--- src/rtl/if_id_hazard.sv ---
// IF/ID pipeline register with load-use hazard detection and branch flush.
// A load in EX whose destination feeds the instruction in ID stalls IF/ID and
// the PC for exactly one cycle and requests a bubble into ID/EX. A taken branch
// flushes the register to a NOP.
// Optional: define IF_ID_PERF_CNT_EN to build saturating stall/flush counters;
// otherwise stall_cnt and flush_cnt are tied to zero.
module if_id_hazard #(
  parameter logic [31:0] NOP_WORD = 32'h0000_0000,
  parameter int unsigned CNT_W    = 16
) (
  input  logic             clk,
  input  logic             rst_n,
  input  logic [31:0]      instr_in,
  input  logic [31:0]      pc_plus4_in,
  input  logic             instr_valid_in,
  input  logic             ex_mem_read,
  input  logic [4:0]       ex_rt,
  input  logic             branch_taken,
  output logic [31:0]      instr_id,
  output logic [31:0]      pc_plus4_id,
  output logic             valid_id,
  output logic             pc_write,
  output logic             bubble,
  output logic [CNT_W-1:0] stall_cnt,
  output logic [CNT_W-1:0] flush_cnt
);

  localparam int unsigned REG_W = 5;
  localparam int unsigned OP_W  = 6;

  typedef enum logic {
    ST_RUN   = 1'b0,
    ST_STALL = 1'b1
  } state_e;

  state_e            state_q, state_d;
  logic [31:0]       instr_q, instr_d;
  logic [31:0]       pc_q, pc_d;
  logic              valid_q, valid_d;
  logic              stall_now;
  logic              hazard;
  logic              uses_rt;
  logic [OP_W-1:0]   opcode;
  logic [REG_W-1:0]  rs, rt;

  assign opcode = instr_q[31:26];
  assign rs     = instr_q[25:21];
  assign rt     = instr_q[20:16];

  // Operand-usage decode and load-use hazard detection on the ID instruction
  always_comb begin
    uses_rt = (opcode == 6'h00) || (opcode == 6'h2B) ||
              (opcode == 6'h04) || (opcode == 6'h05);
    hazard  = valid_q && ex_mem_read && (ex_rt != '0) &&
              ((ex_rt == rs) || (uses_rt && (ex_rt == rt)));
  end

  // FSM state register
  always_ff @(posedge clk or negedge rst_n) begin
    if (!rst_n) state_q <= ST_RUN;
    else        state_q <= state_d;
  end

  // FSM next state: a stall lasts one cycle, a flush always returns to RUN
  always_comb begin
    state_d = ST_RUN;
    if ((state_q == ST_RUN) && stall_now && !branch_taken) state_d = ST_STALL;
  end

  // FSM outputs: hazard only acts while running
  always_comb begin
    stall_now = 1'b0;
    if (state_q == ST_RUN) stall_now = hazard;
    pc_write = ~stall_now;
    bubble   = stall_now;
  end

  // Pipeline register next value: flush beats stall beats capture
  always_comb begin
    instr_d = instr_q;
    pc_d    = pc_q;
    valid_d = valid_q;
    if (branch_taken) begin
      instr_d = NOP_WORD;
      valid_d = 1'b0;
    end else if (!stall_now) begin
      instr_d = instr_in;
      pc_d    = pc_plus4_in;
      valid_d = instr_valid_in;
    end
  end

  // Pipeline register
  always_ff @(posedge clk or negedge rst_n) begin
    if (!rst_n) begin
      instr_q <= NOP_WORD;
      pc_q    <= '0;
      valid_q <= 1'b0;
    end else begin
      instr_q <= instr_d;
      pc_q    <= pc_d;
      valid_q <= valid_d;
    end
  end

  assign instr_id    = instr_q;
  assign pc_plus4_id = pc_q;
  assign valid_id    = valid_q;

`ifdef IF_ID_PERF_CNT_EN
  logic [CNT_W-1:0] stall_cnt_q, stall_cnt_d;
  logic [CNT_W-1:0] flush_cnt_q, flush_cnt_d;

  // Saturating counters: stalls that actually hold the pipe, and flushes
  always_comb begin
    stall_cnt_d = stall_cnt_q;
    flush_cnt_d = flush_cnt_q;
    if (stall_now && !branch_taken && (stall_cnt_q != '1))
      stall_cnt_d = stall_cnt_q + CNT_W'(1);
    if (branch_taken && (flush_cnt_q != '1))
      flush_cnt_d = flush_cnt_q + CNT_W'(1);
  end

  // Counter registers
  always_ff @(posedge clk or negedge rst_n) begin
    if (!rst_n) begin
      stall_cnt_q <= '0;
      flush_cnt_q <= '0;
    end else begin
      stall_cnt_q <= stall_cnt_d;
      flush_cnt_q <= flush_cnt_d;
    end
  end

  assign stall_cnt = stall_cnt_q;
  assign flush_cnt = flush_cnt_q;
`else
  assign stall_cnt = '0;
  assign flush_cnt = '0;
`endif

endmodule

--- config.mk ---
export PLATFORM = asap7
export DESIGN_NAME = if_id_hazard
export DESIGN_NICKNAME = d
export VERILOG_FILES = /design/src/rtl/if_id_hazard.sv
export SDC_FILE = /design/constraint.sdc
export NUM_CORES = 1
export LEC_CHECK = 0
export BUFFER_PORTS_ARGS = -buffer_cell BUFx3_ASAP7_75t_R
export CORE_MARGIN = 1
export CORE_UTILIZATION = 55
export CORNER = TC
export DETAILED_ROUTE_END_ITERATION = 10
export HOLD_SLACK_MARGIN = 5.0
export PLACE_DENSITY = 0.88
export SETUP_SLACK_MARGIN = 5.0
export SLEW_MARGIN = 20
export SYNTH_ARGS = -nofsm -noshare
export SYNTH_HDL_FRONTEND = slang
export SYNTH_SLANG_ARGS = --single-unit
--- constraint.sdc ---
# times in ps, capacitances in fF
create_clock -name clk -period 550 [get_ports clk]
set_input_delay 0 -clock clk [delete_from_list [all_inputs] [get_ports clk]]
set_output_delay 0 -clock clk [all_outputs]
set_load 1 [all_outputs]
==> results of run 1 <==
## cell families (layout without fill, tap and decap cells)
| logic type | count (synthesis) | count (layout) | share of synthesized area |
|---|---|---|---|
| buffers and inverters | 130 | 399 | 0.150 |
| AND/OR/NAND/NOR | 105 | 105 | 0.168 |
| AO/OA/AOI/OAI | 104 | 104 | 0.216 |
| flip-flops | 66 | 66 | 0.440 |
| XOR/XNOR | 9 | 9 | 0.0254 |
| other | 2 | 98 | 0.00154 |
## registers in the layout (all words and copies together) (netlist names)
register     count
instr_id        32
pc_plus4_id     32
valid_id         1
state_q          1
## stage by stage
step / hold slack, ps / utilization
6_report: 6.00 / 0.838
5_1_grt: 5.02 / 0.838
4_1_cts: -1.31 / 0.808
3_5_place_dp: 23.4 / 0.694
3_3_place_gp: 23.1 / 0.694
2_1_floorplan: -21.2 / -
## area by class of cell
cell class | count | area share
Clock buffer | 13 | 0.0164
Clock inverter | 1 | 0.00104
Inverter | 67 | 0.0352
Multi-Input combinational cell | 218 | 0.275
Sequential cell | 66 | 0.296
Tap cell | 74 | 0.0255
Tie cell | 98 | 0.0507
Timing Repair Buffer | 318 | 0.300
## power groups by stage
stage,clock (mW),combinational (mW),sequential [mW]
2_1_floorplan,0,0.0504,0.126
3_3_place_gp,0,0.0787,0.127
3_5_place_dp,0,0.0793,0.128
4_1_cts,0.0909,0.0986,0.124
5_1_grt,0.0952,0.111,0.125
6_report,0.0913,0.106,0.125
## worst reg2reg max path, stage by stage, from the launching register on
cell	delay [ps]
DFFASRHQNx1	73
XNOR2x2	42
AO21x1	23
AO211x2	57
OA21x2	57
INVx3	84
OA21x2	70
BUFx2	19
## layer usage
metal | track usage | vias up | routed length, um
M2 | 0.257 | 2621 | 469
M3 | 0.250 | 430 | 754
M6 | 0 | 0 | 0
M1 | - | 1923 | -
M5 | 0.0392 | 0 | 63
M4 | 0.0401 | 88 | 203
M7 | 0 | - | 0
## cells in the mapped netlist, types with 2 or more instances
cell type,count,share of area
XOR2x2,8,0.023
DFFASRHQNx1,66,0.44
INVx1,66,0.051
OA21x2,2,0.0036
NAND2x1,33,0.051
OA211x2,34,0.070
BUFx12f,4,0.018
AND2x2,33,0.051
BUFx6f,3,0.0077
BUFx3,2,0.0031
BUFx2,54,0.069
NOR2x1,33,0.051
OAI22x1,31,0.079
AO21x1,34,0.052
## worst min-delay path by stage
| stage | startpoint | endpoint | depth (start not counted) |
|---|---|---|---|
| 3_5_place_dp | pc_plus4_in[21] | pc_plus4_id[21]$_DFFE_PN0P_ | 3 |
| 4_1_cts | instr_in[0] | instr_id[0]$_DFFE_PN0P_ | 4 |
| 6_report | branch_taken | instr_id[29]$_DFFE_PN0P_ | 3 |
| 3_3_place_gp | pc_plus4_in[23] | pc_plus4_id[23]$_DFFE_PN0P_ | 3 |
| 2_1_floorplan | rst_n | instr_id[0]$_DFFE_PN0P_ | 0 |
| 5_1_grt | branch_taken | instr_id[19]$_DFFE_PN0P_ | 3 |
## cells in the final DEF, fill, tap and decap left out
cell type	synthesis	layout
BUFx2	54	185
BUFx3	2	141
DFFASRHQNx1	66	66
TIEHIx1	1	66
INVx1	66	65
OA211x2	34	34
AO21x1	34	34
NOR2x1	33	33
NAND2x1	33	33
AND2x2	33	33
TIELOx1	1	32
OAI22x1	31	31
XOR2x2	8	8
BUFx8	0	4
OA21x2	2	2
OR5x1	1	1
AND4x2	1	1
AO31x2	1	1
NAND3x2	1	1
XNOR2x2	1	1
AO211x2	1	1
AND5x1	1	1
NAND2x2	1	1
INVx3	1	1
INVx2	0	1
OR2x2	1	1
OA22x2	1	1
INVx4	0	1
BUFx10	0	1
==> results.json, run 1 <==
{
  "run_status": "complete, no violations",
  "worst_setup_path_end_kind": "output pin",
  "hold_path_class": "in2reg",
  "finalPower_mw": 0.322,
  "drc": 0,
  "register_area_um2": 25.0,
  "fmax_ghz": 2.17,
  "crit_path_start": "instr_id[19]$_DFFE_PN0P_",
  "slowest_stage": "INVx3",
  "fin_setup_tns_ps": 0,
  "path_delay_family": "buffers and inverters",
  "layout-drive-gt1-share": 0.536,
  "rows": 37,
  "timing.final.ws_setup_ps": 89.8,
  "core_um2": 101,
  "grt_max_degree": 68,
  "wire_per_inst_um": 1.74,
  "clock_power_share": 0.284,
  "slew_viol_final": 0,
  "rr_worst_depth": 7,
  "numCtsBuffers": 9,
  "die-area_um2": 148,
  "critical_path.endpoint": "bubble",
  "area_delta_synth_final_pct": 48.5,
  "holdBufCountCts": 136,
  "min_period_over_period": 0.837,
  "grt_pass1_vias": 4781,
  "clock-skew-final_ps": 5.12,
  "ys_seq_elements": 66,
  "io_pins": 173,
  "criticalPathCategory": "reg2out",
  "internal_power_mw": 0.220,
  "clock_sinks": 66,
  "worst_slew_pin_slew_ps": 226,
  "reg2reg_from": "instr_id[19]$_DFFE_PN0P_",
  "cp.depth": 6,
  "critical_path.cell_chain": "XNOR2x2, AO21x1, AO211x2, OA21x2, INVx3, BUFx3",
  "floorplan.initialDensity": 0.564,
  "synth_flop_cell": "DFFASRHQNx1",
  "clk_latency_ps": 61,
  "crit_arrival_ps": 460,
  "reg2reg_slack_ps": 109,
  "finalNetCount": 852,
  "ys_types": 27,
  "power_leakage_nw": 61.4,
  "seq_power_share": 0.387,
  "cts_root_buffer": "BUFx2",
  "fp.dieH_um": 12.2,
  "place_ws_ps": 144,
  "rsz0062_at_grt": "false",
  "setup_viol": 0,
  "dr.first_iter.drc_count": 75,
  "period_needed_ps": 460,
  "drtAntennaViolNets": 0,
  "comb_power_share": 0.329,
  "firstDrtPassIters": 4,
  "crit_required_ps": 550,
  "swShare": 0.317,
  "synthArstFlopShare": 1.00,
  "fp.dieW_um": 12.2,
  "place_area_um2": 70.0,
  "worst_path_largest_cell_delay_ps": 84,
  "avgSynthCellArea_um2": 0.137,
  "num_vias": 5062,
  "wl_um": 1490,
  "final_cells": 855,
  "multiInputGateArea_um2": 23.3,
  "slew_headroom": 0.292,
  "path_max_fanout": 67,
  "gp_congestion": 0.537,
  "antenna_cells": 0,
  "grt-ovfl-total": 0,
  "power_switching_mw": 0.102,
  "fillers": 401,
  "cap_violations": 0,
  "track_usage": 0.119,
  "synthCells": 416,
  "path_buf_inv": 2,
  "crit_path_start_kind": "flop",
  "seq_area_frac_synth": 0.440,
  "final_area_um2": 84.5,
  "clk_pin_slew_worst_paths_ps": 32,
  "hold_viol": 0,
  "grt_pass1_wl_um": 2310,
  "reg2reg_to": "valid_id$_DFFE_PN0P_",
  "dpl.hpwl_um": 870,
  "cts_max_path_buffers": 2,
  "htreeDepth": 3,
  "io_buffers": 140,
  "synth_area_um2": 56.9,
  "cts_tree": "done",
  "cts_setup_buffers": 0,
  "yosysWarnings": 1,
  "vias_per_cell": 5.92,
  "power_density_nw_per_um2": 3810,
  "dp_cells": 664,
  "vdd_drop_max_mv": 1.70
}
Power figures use the tool's default switching activity.
==> run 2, diff against run 1 <==
--- a/config.mk
+++ b/config.mk
@@ -7,11 +7,11 @@
 export LEC_CHECK = 0
 export BUFFER_PORTS_ARGS = -buffer_cell BUFx3_ASAP7_75t_R
 export CORE_MARGIN = 1
-export CORE_UTILIZATION = 55
+export CORE_UTILIZATION = 51
 export CORNER = TC
 export DETAILED_ROUTE_END_ITERATION = 10
 export HOLD_SLACK_MARGIN = 5.0
-export PLACE_DENSITY = 0.88
+export PLACE_DENSITY = 0.83
 export SETUP_SLACK_MARGIN = 5.0
 export SLEW_MARGIN = 20
 export SYNTH_ARGS = -nofsm -noshare
==> constraint.sdc (replaced) <==
# times in ps, capacitances in fF
create_clock -name clk -period 480 [get_ports clk]
set_input_delay 0 -clock clk [delete_from_list [all_inputs] [get_ports clk]]
set_output_delay 0 -clock clk [all_outputs]
set_load 1 [all_outputs]
==> run 2 against run 1 <==
Sequential cell count is the same. Die area grew 6.5%. Largest power group unchanged. Clock skew grew 0.46 ps. Final area grew 0.86%.
==> results.json, run 2 (synthesized netlist as in run 1, its figures left out) <==
{
  "clk_pin_slew_worst_paths_ps": 32,
  "wire_per_inst_um": 1.74,
  "firstDrtPassIters": 3,
  "fillers": 469,
  "grt-ovfl-total": 0,
  "rr_worst_depth": 6,
  "fp.dieH_um": 12.6,
  "min_period_over_period": 0.920,
  "slowest_stage": "DFFASRHQNx1",
  "htreeDepth": 3,
  "run_status": "complete, no violations",
  "crit_required_ps": 480,
  "core_um2": 108,
  "cts_root_buffer": "BUFx2",
  "io_pins": 173,
  "hold_end": "instr_id[16]$_DFFE_PN0P_",
  "gp_congestion": 0.525,
  "dpl.hpwl_um": 908,
  "fp.dieW_um": 12.6,
  "fin_setup_tns_ps": 0,
  "numCtsBuffers": 9,
  "worstHoldStart": "branch_taken",
  "floorplan.initialDensity": 0.527,
  "dr.first_iter.drc_count": 111,
  "power_leakage_nw": 62.2,
  "rows": 38,
  "path_delay_family": "buffers and inverters",
  "mostFrequentLayoutCells": "193 x BUFx2, 142 x BUFx3, 66 x DFFASRHQNx1, 66 x TIEHIx1, 65 x INVx1",
  "grt_pass1_vias": 4908,
  "drc": 0,
  "layout_commonest_cell": "BUFx2",
  "vdd_drop_max_mv": 2.55,
  "hold_viol": 0,
  "critical_path.cell_chain": "XOR2x2, OA211x2, NAND3x2, OA21x2, INVx4, BUFx3",
  "fmax_ghz": 2.26,
  "path_buf_inv": 2,
  "hold_path_class": "in2reg",
  "crit_path_start_kind": "flop",
  "cts_tree": "done",
  "num_vias": 5235,
  "layout-drive-gt1-share": 0.542,
  "finalNetCount": 860,
  "cts_max_path_buffers": 2,
  "crit_arrival_ps": 442,
  "clock_sinks": 66,
  "drtAntennaViolNets": 0,
  "worst_slew_pin_slew_ps": 228,
  "slew_headroom": 0.289,
  "track_usage": 0.114,
  "period_needed_ps": 442,
  "reg2reg_from": "instr_id[22]$_DFFE_PN0P_",
  "hold_ws_ps": 6.48,
  "grt_max_degree": 68,
  "vias_per_cell": 6.05,
  "clock-skew-final_ps": 5.58,
  "rsz0062_at_grt": "false",
  "area_delta_synth_final_pct": 49.7,
  "antenna_cells": 0,
  "reg2reg_to": "pc_plus4_id[11]$_DFFE_PN0P_",
  "io_buffers": 140,
  "worst_path_largest_cell_delay_ps": 76,
  "wl_um": 1510,
  "reg2reg_slack_ps": 44,
  "cts_setup_buffers": 0,
  "hold_depth": 3,
  "criticalPathCategory": "reg2out",
  "grt_pass1_wl_um": 2380,
  "setup_viol": 0,
  "clk_latency_ps": 64,
  "power_density_nw_per_um2": 4360,
  "worst_setup_path_end_kind": "output pin",
  "cap_violations": 0,
  "path_max_fanout": 67,
  "die-area_um2": 158,
  "slew_viol_final": 0
}
-- run 2: power breakdown --
part / switching [mW] / internal (mW) / total [mW]
clock network: 0.0552 / 0.0510 / 0.106
logic: 0.0508 / 0.0713 / 0.122
registers: 0.0110 / 0.132 / 0.143
-- run 2: worst max-delay path by stage --
stage | cells after the start | from | slack, ps | end
after detailed placement | 5 | instr_id[17]$_DFFE_PN0P_ | 68 | pc_plus4_id[2]$_DFFE_PN0P_
after global placement | 5 | instr_id[17]$_DFFE_PN0P_ | 75 | pc_plus4_id[2]$_DFFE_PN0P_
final | 6 | instr_id[17]$_DFFE_PN0P_ | 38 | bubble
after global routing | 6 | instr_id[17]$_DFFE_PN0P_ | 25 | bubble
after CTS | 6 | instr_id[17]$_DFFE_PN0P_ | 27 | bubble
after floorplan | 7 | instr_id[22]$_DFFE_PN0P_ | 184 | pc_plus4_id[4]$_DFFE_PN0P_
-- run 2: tightest hold or removal path, stage by stage --
cell and delay (ps):
BUFx3 41, NOR2x1 18, AO21x1 21
-- run 2: metrics by stage --
step	cells	utilization	area (um2)	power [mW]	setup slack [ps]
5_1_grt	866	0.789	85.2	0.384	25.0
3_5_place_dp	667	0.650	70.2	0.238	68.4
4_1_cts	820	0.758	81.9	0.363	27.0
6_report	866	0.789	85.2	0.372	38.4
2_1_floorplan	512	-	61.1	0.203	184
3_3_place_gp	667	0.650	70.2	0.237	74.7
-- run 2: timing repair --
action / 4_1_cts / 5_1_grt
endpoints found under the hold margin: 131 / 31
hold buffers: 138 / 46
endpoints found under the setup margin: 0 / 1
-- run 2: cell type report --
type                    count  area (um2)  area share
clock buffers              14        1.46      0.0171
multi-input cells         218        23.3       0.273
repair buffers            326        25.9       0.304
inverters                  67        2.99      0.0351
flip-flops and latches     66        25.0       0.294
well taps                  76        2.22      0.0260
clock inverters             1      0.0729    0.000855
tie cells                  98        4.29      0.0503
-- run 2: routing by layer --
metal / up-vias / global-route usage / wire, um
M1: 1940 / - / -
M2: 2751 / 0.243 / 496
M3: 450 / 0.235 / 768
M4: 94 / 0.0355 / 169
M5: 0 / 0.0433 / 71
M6: 0 / 0 / 0
M7: - / 0 / 0
==> run 3, diff against run 2 <==
--- a/config.mk
+++ b/config.mk
@@ -7,11 +7,12 @@
 export LEC_CHECK = 0
 export BUFFER_PORTS_ARGS = -buffer_cell BUFx3_ASAP7_75t_R
 export CORE_MARGIN = 1
-export CORE_UTILIZATION = 51
+export CORE_UTILIZATION = 52
 export CORNER = TC
+export CTS_BUF_LIST = BUFx2_ASAP7_75t_R
 export DETAILED_ROUTE_END_ITERATION = 10
 export HOLD_SLACK_MARGIN = 5.0
-export PLACE_DENSITY = 0.83
+export PLACE_DENSITY = 0.84
 export SETUP_SLACK_MARGIN = 5.0
 export SLEW_MARGIN = 20
 export SYNTH_ARGS = -nofsm -noshare
==> run 3 against run 2 <==
Clock-buffer cell count down 4. Sequential cell count unchanged. Fmax up 1.7%. Clock power down 19%. Non-clock buffer count up 16. Global-route usage up 0.44 points. Sequential power about the same. Combinational power about the same. Wire length up 2.5%. Power down 5.0%. Highest routed layer unchanged.
==> results.json, run 3 (synthesized netlist as in run 1, its figures left out) <==
{
  "grt-ovfl-total": 0,
  "hold_end": "instr_id[5]$_DFFE_PN0P_",
  "htreeDepth": 3,
  "core_um2": 107,
  "final_area_um2": 86.1,
  "hold_depth": 3,
  "wl_m4_um": 209,
  "reg2reg_from": "instr_id[23]$_DFFE_PN0P_",
  "crit_arrival_ps": 483,
  "clock_sinks": 66,
  "place_ws_ps": 82.0,
  "layout-drive-gt1-share": 0.551,
  "dr.first_iter.drc_count": 84,
  "rsz0062_at_grt": "false",
  "dpl.hpwl_um": 917,
  "vias_per_cell": 5.88,
  "wire_per_inst_um": 1.75,
  "firstDrtPassIters": 3,
  "crit_path_start_kind": "flop",
  "path_max_fanout": 34,
  "reg2reg_to": "pc_plus4_id[12]$_DFFE_PN0P_",
  "worst_slew_pin_slew_ps": 198,
  "grt_pass1_wl_um": 2320,
  "vdd_drop_max_mv": 2.42,
  "fin_setup_tns_ps": 0,
  "drtAntennaViolNets": 0,
  "layout_commonest_cell": "BUFx2",
  "mostFrequentLayoutCells": "206 x BUFx2, 144 x BUFx3, 66 x DFFASRHQNx1, 66 x TIEHIx1, 65 x INVx1",
  "floorplan.initialDensity": 0.532,
  "fp.dieH_um": 12.5,
  "criticalPathCategory": "reg2reg",
  "place_area_um2": 70.5,
  "cts_tree": "done",
  "crit_required_ps": 529,
  "worstHoldStart": "branch_taken",
  "die-area_um2": 155,
  "slew_viol_final": 0,
  "reg2reg_slack_ps": 46,
  "fmax_ghz": 2.30,
  "cts_max_path_buffers": 2,
  "area_delta_synth_final_pct": 51.3,
  "fp.dieW_um": 12.5,
  "run_status": "complete, no violations",
  "rr_worst_depth": 7,
  "gp_congestion": 0.526,
  "worst_setup_path_end_kind": "flop",
  "finalNetCount": 876,
  "cts_root_buffer": "BUFx2",
  "track_usage": 0.118,
  "setup_viol": 0,
  "clock-skew-final_ps": 6.44,
  "grt_pass1_vias": 4880,
  "clk_pin_slew_worst_paths_ps": 35,
  "slew_headroom": 0.380,
  "rows": 38,
  "dp_cells": 670,
  "timing.final.ws_setup_ps": 45.6,
  "wl_um": 1540,
  "power_leakage_nw": 63.3,
  "hold_viol": 0,
  "grt_max_degree": 67,
  "m3_length_um": 778,
  "drc": 0,
  "antenna_cells": 0,
  "final_cells": 883,
  "power_density_nw_per_um2": 4100,
  "period_needed_ps": 434,
  "numCtsBuffers": 9,
  "io_buffers": 140,
  "io_pins": 173,
  "cap_violations": 0,
  "finalCoreUtilization": 0.805,
  "num_vias": 5192,
  "clk_latency_ps": 65,
  "drt-m2-wl_um": 477,
  "min_period_over_period": 0.905,
  "hold_path_class": "in2reg"
}
run 3: cell count changes in the layout (fill, tap and decap cells not counted), sizes merged:
cell  previous run  this run
BUF            340       352
INV             68        73
run 3: report_power, final:
group / internal [mW] / total [mW] / switching, mW
sequential: 0.132 / 0.143 / 0.0108
clock: 0.0252 / 0.0858 / 0.0606
combinational: 0.0727 / 0.124 / 0.0517
total: 0.230 / 0.353 / 0.123
run 3: layout make-up:
cell class / instances / area, um2
clock buffer: 10 / 0.729
tap: 76 / 2.22
sequential: 66 / 25.0
fill: 472 / 20.8
multi-input combinational: 218 / 23.3
timing repair buffer: 342 / 27.2
tie: 98 / 4.29
clock inverter: 6 / 0.423
inverter: 67 / 2.97
run 3: how the worst max path moves through the flow:
stage | startpoint | slack (ps) | to | cells after the start
after floorplan | instr_id[22]$_DFFE_PN0P_ | 184 | pc_plus4_id[4]$_DFFE_PN0P_ | 7
after global placement | instr_id[22]$_DFFE_PN0P_ | 88 | pc_plus4_id[9]$_DFFE_PN0P_ | 6
after CTS | instr_id[22]$_DFFE_PN0P_ | 58 | pc_plus4_id[4]$_DFFE_PN0P_ | 7
final | instr_id[23]$_DFFE_PN0P_ | 46 | pc_plus4_id[12]$_DFFE_PN0P_ | 7
after detailed placement | instr_id[22]$_DFFE_PN0P_ | 82 | pc_plus4_id[9]$_DFFE_PN0P_ | 6
after global routing | instr_id[21]$_DFFE_PN0P_ | 35 | pc_plus4_id[12]$_DFFE_PN0P_ | 7
run 3: metal layers:
layer / track usage / vias to the layer above / share of wire
M6: 0 / 0 / 0
M1: - / 1973 / -
M3: 0.249 / 434 / 0.50
M7: 0 / - / 0
M5: 0.0387 / 0 / 0.051
M2: 0.239 / 2693 / 0.31
M4: 0.0524 / 92 / 0.14
run 3: what timing repair did:
item | CTS | global route
hold buffers | 138 | 59
setup endpoints to repair | 0 | 0
setup buffers | 0 | 0
endpoints found under the hold margin | 131 | 32
run 3: per-stage QoR:
stage / power (mW) / hold slack (ps)
floorplan: 0.203 / -21.2
global placement: 0.236 / 23.5
detailed placement: 0.237 / 23.3
CTS: 0.342 / -7.14
global route: 0.365 / 5.74
finish: 0.353 / 8.86
run 3: worst max-delay path, cell delays in order, from the launching register on:
cell         delay [ps]
DFFASRHQNx1          78
XOR2x2               40
AND5x1               45
NAND2x2              37
OA211x2              91
BUFx3                62
OAI22x1              24
BUFx2                26
